[src/rtl/interrupt_ctrl.sv]
// Interrupt controller: synchronizes 16 external request lines, latches rising edges
// into a pending register, counts coalesced edges and ORs a reloadable timer tick into one source.
module interrupt_ctrl #(
    parameter int SYNC_STAGES = 2,
    parameter int TIMER_BIT   = 0
) (
    input  logic        clk,
    input  logic        rst,
    input  logic [15:0] irq_in,
    input  logic        stall,
    input  logic        tmr_wen,
    input  logic [31:0] tmr_wdata,
    output logic [15:0] interrupts,
    output logic [7:0]  lost_count,
    output logic [31:0] timer_count
);

    logic [SYNC_STAGES-1:0][15:0] sync_q, sync_d;
    logic [15:0] prev_q;
    logic [15:0] pending_q, pending_d;
    logic [7:0]  lost_q, lost_d;
    logic [31:0] counter_q, counter_d;
    logic [31:0] reload_q, reload_d;
    logic [15:0] edge_s;
    logic [15:0] delivered_s;
    logic        tick_s;
    logic        any_lost_s;

    // Synchronizer chain shift: stage 0 samples the raw asynchronous lines.
    always_comb begin
        sync_d    = sync_q;
        sync_d[0] = irq_in;
        for (int i = 1; i < SYNC_STAGES; i++) begin
            sync_d[i] = sync_q[i-1];
        end
    end

    // Timer tick, rising-edge detection and delivery mask.
    always_comb begin
        tick_s = (reload_q != 32'd0) && (counter_q == 32'd1) && !tmr_wen;
        edge_s = sync_q[SYNC_STAGES-1] & ~prev_q;
        edge_s[TIMER_BIT] = edge_s[TIMER_BIT] | tick_s;
        if (stall) begin
            delivered_s = 16'h0000;
        end else begin
            delivered_s = pending_q;
        end
    end

    // Pending update and saturating count of edges that hit an undelivered pending bit.
    always_comb begin
        pending_d  = (pending_q & ~delivered_s) | edge_s;
        any_lost_s = |(edge_s & pending_q & ~delivered_s);
        if (any_lost_s && (lost_q != 8'hFF)) begin
            lost_d = lost_q + 8'd1;
        end else begin
            lost_d = lost_q;
        end
    end

    // Timer next state: a write wins over counting; reload 0 disables the timer.
    always_comb begin
        counter_d = counter_q;
        reload_d  = reload_q;
        if (tmr_wen) begin
            counter_d = tmr_wdata;
            reload_d  = tmr_wdata;
        end else if (reload_q == 32'd0) begin
            counter_d = counter_q;
        end else if (counter_q <= 32'd1) begin
            counter_d = reload_q;
        end else begin
            counter_d = counter_q - 32'd1;
        end
    end

    // State registers, cleared asynchronously.
    always_ff @(posedge clk or posedge rst) begin
        if (rst) begin
            sync_q    <= '0;
            prev_q    <= 16'h0000;
            pending_q <= 16'h0000;
            lost_q    <= 8'd0;
            counter_q <= 32'd0;
            reload_q  <= 32'd0;
        end else begin
            sync_q    <= sync_d;
            prev_q    <= sync_q[SYNC_STAGES-1];
            pending_q <= pending_d;
            lost_q    <= lost_d;
            counter_q <= counter_d;
            reload_q  <= reload_d;
        end
    end

    assign interrupts  = pending_q;
    assign lost_count  = lost_q;
    assign timer_count = counter_q;

endmodule
[config.mk]
export PLATFORM = asap7
export DESIGN_NAME = interrupt_ctrl
export DESIGN_NICKNAME = d
export VERILOG_FILES = /design/src/rtl/interrupt_ctrl.sv
export SDC_FILE = /design/constraint.sdc
export NUM_CORES = 1
export LEC_CHECK = 0
export BUFFER_PORTS_ARGS = -buffer_cell BUFx2_ASAP7_75t_R
export CORE_ASPECT_RATIO = 1.1
export CORE_MARGIN = 1
export CORE_UTILIZATION = 30
export CORNER = BC
export CTS_CLUSTER_DIAMETER = 10
export CTS_CLUSTER_SIZE = 20
export DETAILED_ROUTE_END_ITERATION = 12
export GPL_ROUTABILITY_DRIVEN = 0
export PLACE_DENSITY = 0.46
export RECOVER_POWER = 100
export SKIP_CTS_REPAIR_TIMING = 1
export SYNTH_ARGS = -nofsm -noshare
export SYNTH_HDL_FRONTEND = slang
export SYNTH_SLANG_ARGS = --single-unit
[constraint.sdc]
# times in ps, capacitances in fF
create_clock -name clk -period 355 [get_ports clk]
set_clock_uncertainty 10 [all_clocks]
set_input_delay 71 -clock clk [delete_from_list [all_inputs] [get_ports clk]]
set_output_delay 71 -clock clk [all_outputs]
set_load 1 [all_outputs]
==> results of run 1 <==
## cells in the final DEF (no fill, tap or decap), drive strengths merged
cell type	n
BUF	152
DFFASRHQN	136
TIEHI	136
INV	131
OA21	38
NAND2	33
AO21	32
XNOR2	28
AND3	25
AND2	23
OA211	23
OR3	21
AND4	19
OR2	19
NOR2	18
AO22	17
CKINVDC	10
AND5	8
AOI21	7
OR4	6
AO32	6
OAI21	5
AOI221	4
OA33	4
AO33	3
NAND3	2
AO221	1
AO222	1
AOI211	1
OR5	1
## per-layer routing
layer / GRT usage (%) / routed length [um] / up-vias / part of all wire, %
M1: - / - / 2504 / -
M2: 15.99 / 940 / 3850 / 41
M3: 14.38 / 1145 / 240 / 50
M4: 2.353 / 132 / 67 / 5.8
M5: 2.260 / 65 / 0 / 2.8
M6: 0 / 0 / 0 / 0
M7: 0 / 0 / - / 0
## state kept, by name, summed over array words and instances, names as in the netlist
register and cells:
interrupts 16, lost_count 8, prev_q 16, reload_q 32
sync_d 16, sync_q 16, timer_count 32
## layout make-up
type | count | area share [%]
clock buffers | 17 | 2.790
inverters | 126 | 4.566
well taps | 138 | 3.334
repair buffers | 135 | 8.165
clock inverters | 15 | 3.189
tie cells | 136 | 4.928
multi-input cells | 345 | 30.32
flip-flops and latches | 136 | 42.71
## cell families (layout without fill, tap and decap cells)
family	count (synthesis)	in the layout	share of synthesized area, %
simple gates	175	175	16.77
compound gates	142	142	16.69
buf+inv	154	293	8.111
flops	136	136	53.71
other cells	1	136	0.04557
xor+xnor	28	28	4.678
## cell usage after synthesis, types with 5 or more instances
| cell type | number |
|---|---|
| AND2x2 | 23 |
| AND3x1 | 25 |
| AND4x1 | 18 |
| AND5x1 | 8 |
| AO21x1 | 32 |
| AO22x1 | 17 |
| AO32x1 | 6 |
| AOI21x1 | 7 |
| BUFx2 | 24 |
| DFFASRHQNx1 | 136 |
| INVx1 | 126 |
| NAND2x1 | 33 |
| NOR2x1 | 18 |
| OA211x2 | 23 |
| OA21x2 | 38 |
| OAI21x1 | 5 |
| OR2x2 | 19 |
| OR3x1 | 21 |
| OR4x1 | 6 |
| XNOR2x2 | 28 |
## path summary, 6_finish.rpt
kind | start | endpoint | slack, ps | cells past startpoint
min in group asynchronous | rst | sync_d[28]$_DFF_PP0_ | 76 | 2
max in group asynchronous | rst | reload_q[24]$_DFFE_PP0P_ | 109 | 3
min reg2reg | sync_d[16]$_DFF_PP0_ | sync_q[16]$_DFF_PP0_ | 19 | 1
max | timer_count[1]$_DFFE_PP0P_ | timer_count[30]$_DFFE_PP0P_ | 56 | 7
min | irq_in[3] | sync_d[19]$_DFF_PP0_ | 6 | 2
max reg2reg | timer_count[1]$_DFFE_PP0P_ | timer_count[30]$_DFFE_PP0P_ | 56 | 7
## stage by stage
step / setup WS (ps) / std cells / area [um2] / total power [mW]
2_1_floorplan: 20.35 / 771 / 101.9 / 0.8395
3_3_place_gp: 62.52 / 998 / 112.5 / 0.9211
3_5_place_dp: 62.59 / 998 / 112.5 / 0.9213
4_1_cts: 55.30 / 1030 / 119.7 / 1.532
5_1_grt: 47.09 / 1048 / 120.7 / 1.575
6_report: 56.23 / 1048 / 120.7 / 1.519
## where the power goes
group          internal, mW  total [mW]  switching [mW]
Sequential            0.552       0.614          0.0624
Combinational         0.161       0.297           0.136
Clock                 0.307       0.608           0.301
==> impl_metrics.py, run 1 <==
metrics = {
    "status": {
        "status": "complete, but fails checks",
        "violations": "capacitance limit, slew limit",
    },
    "sta": {
        "final_hold_viol_count": 0,
        "layout_min_cycle_time_ps": 298.8,
        "tightest_slew_ps": 327.1,
        "max-slew-margin-rel_pct": -2.206,
        "setup_violations": 0,
        "fmax_mhz": 3347,
        "tns_ps": 0,
        "whs_ps": 6.306,
        "slew_viol_final": 52,
        "rsz0062_at_grt": "false",
        "timing.final.crit_share_pct": 84.16,
    },
    "clocking": {
        "clk_path_buf_depth": 2,
        "htreeDepth": 4,
        "cts_tree": "built",
        "clk_pin_slew_ps": 15,
        "clock_latency_ps": 64,
        "clockRootBuffer": "BUFx4",
        "cts_sinks": 136,
        "cts_inserted_buffers": 17,
    },
    "power_and_ir_drop": {
        "ir_drop_v": 0.003470,
        "p_per_area_mw_per_mm2": 12590,
        "leakage_nw": 54.37,
    },
    "cells_and_area": {
        "final_util_pct": 38.09,
        "final_nets": 949,
        "regArea_um2": 51.55,
        "nFillCells": 1664,
        "multi_input_area_um2": 36.60,
        "area_delta_synth_final_pct": 25.74,
        "drive_above_1_share_pct": 33.63,
        "diodes": 0,
    },
    "drt": {
        "via_per_inst": 6.356,
        "final_antenna_net_count": 0,
        "vias": 6661,
        "drtIter0Drc": 126,
        "drc": 0,
        "firstDrtPassIters": 4,
        "wirelength_um": 2283,
        "wire_per_inst_um": 2.178,
    },
    "worst_setup_path": {
        "crit_buf_inv": 0,
        "slowest_delay_ps": 62,
        "critPathArrivalTime_ps": 347,
        "path_cells": "AND4x1 -> AND4x1 -> AND4x1 -> AND2x2 -> XNOR2x2 -> OR3x1 -> OA211x2",
        "startpoint_type": "register",
        "path_delay_family": "simple AND/OR/NAND/NOR gates",
        "crit_path_end_kind": "register",
        "critPathMaxFanout": 9,
        "slowest_stage": "DFFASRHQNx1",
        "cp_common_cell": "AND4x1",
        "worstPathRequired_ps": 403,
        "critPathKind": "reg2reg",
    },
    "global_routing": {
        "grtUsageTotal_pct": 7.147,
        "grt_pass1_wl_um": 3438,
        "grt-ovfl-total": 0,
        "grt_pass1_vias": 6201,
        "grt_max_degree": 52,
    },
    "floorplan": {
        "dieWidth_um": 19.06,
        "die-area_um2": 395.6,
        "pin_count": 108,
        "core_area_um2": 316.9,
        "die_h_um": 20.76,
        "start_util_pct": 30.29,
        "rows": 69,
    },
    "yosys": {
        "synth.cell_area_um2": 96.00,
        "synth_top_area_cell": "DFFASRHQNx1",
        "ys_types": 32,
        "synth_area_per_cell_um2": 0.1509,
        "postSynthCellCount": 636,
        "synth.area.top_cells": "DFFASRHQNx1, INVx1, XNOR2x2",
        "synth-main-ff-cell": "DFFASRHQNx1",
        "async_reset_ff_share_pct": 100.0,
        "yosysTopAreaCellShare_pct": 53.71,
        "ys_seq_elements": 136,
        "ys_seq_area_share_pct": 53.71,
        "yosysWarnings": 1,
    },
    "min_path": {
        "hold_class": "in2reg",
    },
    "placed_design": {
        "hpwl_um": 1673,
        "io_buffers": 107,
    },
    "flow_run": {
        "drv_cap": 1,
    },
}
Note: power is estimated with default switching activity, not from simulation.
==> run 2: changes to the inputs <==
Settings changed: PLACE_DENSITY 0.46 to 0.48.
Clock period 355 ps to 250 ps, I/O delays scaled along.
==> impl_metrics.py, run 2 (synthesis gave the netlist of run 1 again) <==
metrics = {
    "status": {
        "status": "complete, but fails checks",
        "violations": "setup timing",
    },
    "sta": {
        "setup_violations": 2,
        "final_hold_viol_count": 0,
        "fmax_mhz": 3988,
        "rsz0062_at_grt": "true",
        "whs_ps": 3.725,
        "slew_viol_final": 0,
        "tns_ps": -1.268,
        "tightest_slew_ps": 271.4,
        "timing.final.crit_share_pct": 100.3,
        "max-slew-margin-rel_pct": 15.18,
        "layout_min_cycle_time_ps": 250.8,
        "timing.final.ws_setup_ps": -0.7560,
    },
    "clocking": {
        "clockRootBuffer": "BUFx4",
        "clk_path_buf_depth": 2,
        "cts_inserted_buffers": 17,
        "clock_latency_ps": 63,
        "clk_pin_slew_ps": 13,
        "cts_sinks": 136,
        "htreeDepth": 4,
        "cts_tree": "built",
    },
    "floorplan": {
        "core_area_um2": 316.9,
        "rows": 69,
        "die-area_um2": 395.6,
        "pin_count": 108,
        "die_h_um": 20.76,
        "dieWidth_um": 19.06,
        "start_util_pct": 30.29,
    },
    "global_routing": {
        "grt_pass1_wl_um": 3578,
        "grt_max_degree": 41,
        "grt_pass1_vias": 6477,
        "grtUsageTotal_pct": 7.405,
        "grt-ovfl-total": 0,
    },
    "flow_run": {
        "drv_cap": 0,
    },
    "placed_design": {
        "place_inst": 1066,
        "hpwl_um": 1822,
        "io_buffers": 107,
        "place_area_um2": 119.0,
    },
    "power_and_ir_drop": {
        "internal_power_mw": 1.572,
        "p_per_area_mw_per_mm2": 17220,
        "leakage_nw": 63.16,
        "switching_share_pct": 29.83,
        "clockPowerShare_pct": 39.2,
        "p_total_mw": 2.241,
        "p_comb_share_pct": 23.1,
        "ir_drop_v": 0.004986,
        "seqPwrFrac_pct": 37.8,
        "p_switching_mw": 0.6684,
    },
    "worst_setup_path": {
        "worstReg2RegEnd": "lost_count[3]$_DFFE_PP0P_",
        "critPathMaxFanout": 5,
        "worstPathRequired_ps": 287,
        "crit_path_start": "timer_count[12]$_DFFE_PP0P_",
        "critPathArrivalTime_ps": 288,
        "critPathKind": "reg2reg",
        "r2r_cells": 7,
        "r2r_start": "timer_count[12]$_DFFE_PP0P_",
        "cp-endpoint": "lost_count[3]$_DFFE_PP0P_",
        "r2r_setup_slack_ps": -0.8,
        "startpoint_type": "register",
        "crit_path_end_kind": "register",
    },
    "cells_and_area": {
        "final_nets": 1080,
        "layout.cells.most_common_list": "BUFx2, DFFASRHQNx1, TIEHIx1",
        "layout_commonest_cell": "BUFx2",
        "diodes": 0,
        "fin_cells": 1179,
        "area_delta_synth_final_pct": 35.54,
        "final_cell_area_um2": 130.1,
        "drive_above_1_share_pct": 42.94,
    },
    "drt": {
        "firstDrtPassIters": 4,
        "drtIter0Drc": 109,
        "via_per_inst": 6.184,
        "vias": 7291,
        "final_antenna_net_count": 0,
        "drc": 0,
        "wirelength_um": 2424,
        "wire_per_inst_um": 2.056,
    },
    "min_path": {
        "hold_class": "in2reg",
    },
}
[run 2: routing by layer]
metal	wire, um	vias up	track usage, %
M5	62	0	2.054
M3	1238	306	15.17
M2	979	4148	16.60
M6	0	0	0
M1	-	2766	-
M4	144	71	2.323
M7	0	-	0
[run 2: power groups by stage]
stage / logic, mW / registers, mW / clock network [mW]
CTS: 0.500 / 0.848 / 0.890
floorplan: 0.316 / 0.873 / 0
detailed placement: 0.499 / 0.862 / 0
global placement: 0.499 / 0.862 / 0
finish: 0.517 / 0.846 / 0.878
global route: 0.546 / 0.852 / 0.917
[run 2: through the flow]
stage,setup slack [ps],util [%]
CTS,-6.386,39.30
detailed placement,-0.5408,37.56
global placement,-2.842,37.56
finish,-0.7560,41.06
floorplan,-13.50,-
global route,-5.496,41.06
[run 2: layout make-up]
cell class / instances / area, um2
inverter: 126 / 5.511
tie: 136 / 5.949
clock inverter: 10 / 1.181
multi-input combinational: 345 / 37.35
fill: 1694 / 186.8
timing repair buffer: 266 / 20.22
clock buffer: 22 / 4.316
tap: 138 / 4.024
sequential: 136 / 51.55
[run 2: worst min path at each step]
stage,end,slack [ps],startpoint,cells after the start
after floorplan,sync_q[16]$_DFF_PP0_,21,sync_d[16]$_DFF_PP0_,1
after global placement,sync_q[19]$_DFF_PP0_,21,sync_d[19]$_DFF_PP0_,1
after detailed placement,sync_q[31]$_DFF_PP0_,21,sync_d[31]$_DFF_PP0_,1
after CTS,sync_d[20]$_DFF_PP0_,-27,irq_in[4],1
after global routing,reload_q[0]$_DFFE_PP0P_,0.1,tmr_wdata[0],3
final,reload_q[7]$_DFFE_PP0P_,4,tmr_wdata[7],3
[run 2: worst max-delay path, cell delays in order, from the launching register on]
cell and delay (ps):
DFFASRHQNx1 46, AND5x2 35, NAND2x1 8, OR4x1 29, OR5x1 32, AO21x2 25, OR4x1 28, XNOR2x2 21
==> run 3: changes to the inputs <==
Settings changed: PLACE_DENSITY 0.48 to 0.46.
Clock period 250 ps to 310 ps, I/O delays scaled along.
==> impl_metrics.py, run 3 (synthesis gave the netlist of run 1 again) <==
metrics = {
    "sta": {
        "max-slew-margin-rel_pct": -0.3008,
        "rsz0062_at_grt": "false",
        "tns_ps": 0,
        "layout_min_cycle_time_ps": 283.9,
        "timing.final.crit_share_pct": 91.58,
        "fmax_mhz": 3522,
        "slew_viol_final": 10,
        "tightest_slew_ps": 321.0,
        "final_hold_viol_count": 0,
        "setup_violations": 0,
    },
    "global_routing": {
        "grtUsageTotal_pct": 7.287,
        "grt-ovfl-total": 0,
        "grt_max_degree": 51,
        "grt_pass1_wl_um": 3530,
        "grt_pass1_vias": 6372,
    },
    "worst_setup_path": {
        "critPathKind": "reg2reg",
        "critPathMaxFanout": 9,
        "critPathArrivalTime_ps": 333,
        "startpoint_type": "register",
        "r2r_start": "timer_count[6]$_DFFE_PP0P_",
        "worstPathRequired_ps": 359,
        "crit_path_start": "timer_count[6]$_DFFE_PP0P_",
        "crit_path_end_kind": "register",
    },
    "placed_design": {
        "hpwl_um": 1721,
        "io_buffers": 107,
    },
    "drt": {
        "wirelength_m2_um": 935,
        "firstDrtPassIters": 4,
        "wire_per_inst_um": 2.129,
        "vias": 6900,
        "m4_length_um": 142,
        "drtIter0Drc": 156,
        "wirelength_um": 2314,
        "wl_m3_um": 1166,
        "final_antenna_net_count": 0,
        "drc": 0,
        "via_per_inst": 6.348,
    },
    "floorplan": {
        "start_util_pct": 30.29,
        "die_h_um": 20.76,
        "die-area_um2": 395.6,
        "core_area_um2": 316.9,
        "rows": 69,
        "dieWidth_um": 19.06,
        "pin_count": 108,
    },
    "clocking": {
        "clk_pin_slew_ps": 13,
        "cts_sinks": 136,
        "cts_tree": "built",
        "clk_path_buf_depth": 2,
        "cts_inserted_buffers": 17,
        "htreeDepth": 4,
        "clockRootBuffer": "BUFx4",
        "clock_latency_ps": 64,
    },
    "cells_and_area": {
        "final_util_pct": 38.37,
        "layout.cells.most_common_list": "BUFx2, DFFASRHQNx1, TIEHIx1",
        "area_delta_synth_final_pct": 26.67,
        "layout_commonest_cell": "BUFx2",
        "drive_above_1_share_pct": 36.35,
        "final_nets": 988,
        "diodes": 0,
    },
    "power_and_ir_drop": {
        "ir_drop_v": 0.003875,
        "leakage_nw": 56.08,
        "p_per_area_mw_per_mm2": 14200,
    },
    "min_path": {
        "hold_start": "tmr_wdata[21]",
        "hold_class": "in2reg",
    },
    "status": {
        "status": "complete, but fails checks",
        "violations": "capacitance limit, slew limit",
    },
    "flow_run": {
        "drv_cap": 1,
    },
}
## run 3: cell types whose count changed in the layout (fill, tap and decap cells not counted), moves of 3 or more
cell and delta:
AND4x2 -5, INVx4 +3, AND4x1 +5, BUFx2 -57
BUFx3 -30, BUFx6f -3
## run 3: worst max-delay path, stage by stage (launching register included)
cell,delay (ps)
DFFASRHQNx1,52
AND4x1,42
AND4x1,48
AND4x1,34
AND2x2,19
XNOR2x2,24
OR3x1,20
OA211x2,27
## run 3: worst paths after layout
kind	endpoint	slack [ps]	cells past startpoint
worst max-delay path	timer_count[30]$_DFFE_PP0P_	26	7
worst min-delay path	reload_q[21]$_DFFE_PP0P_	3	2
worst max register to register	timer_count[30]$_DFFE_PP0P_	26	7
worst min register to register	sync_q[28]$_DFF_PP0_	19	1
max in group asynchronous	timer_count[29]$_DFFE_PP0P_	95	3
min in group asynchronous	sync_q[28]$_DFF_PP0_	58	2
## run 3: layout make-up
class,count,area [um2]
fillers,1667,195.3
inverters,126,5.511
multi-input cells,345,36.60
clock buffers,19,3.674
clock inverters,13,1.502
repair buffers,174,12.79
well taps,138,4.024
tie cells,136,5.949
flip-flops and latches,136,51.55
## run 3: through the flow
| stage | instances | cell area [um2] | worst slack, ps | power, mW | hold WS (ps) |
|---|---|---|---|---|---|
| after floorplan | 771 | 101.9 | 42.52 | 0.9577 | 20.83 |
| after global placement | 1018 | 114.2 | 34.49 | 1.067 | 21.06 |
| final | 1087 | 121.6 | 26.09 | 1.727 | 3.401 |
| after CTS | 1050 | 119.4 | 27.42 | 1.740 | -17.64 |
| after global routing | 1087 | 121.6 | 18.09 | 1.793 | 0.5916 |
| after detailed placement | 1018 | 114.2 | 31.86 | 1.067 | 21.06 |
## run 3: power by group
part | internal, mW | switching [mW] | leakage (nW)
Sequential | 0.632 | 0.0616 | 16.3
Clock | 0.361 | 0.308 | 4.50
Combinational | 0.194 | 0.169 | 35.3
## run 3: per-layer routing
layer | global-route usage [%] | share of wire, % | up-vias
M1 | - | - | 2582
M2 | 16.39 | 40 | 3954
M3 | 14.77 | 50 | 299
M4 | 2.106 | 6.1 | 65
M5 | 2.364 | 2.9 | 0
M6 | 0 | 0 | 0
M7 | 0 | 0 | -
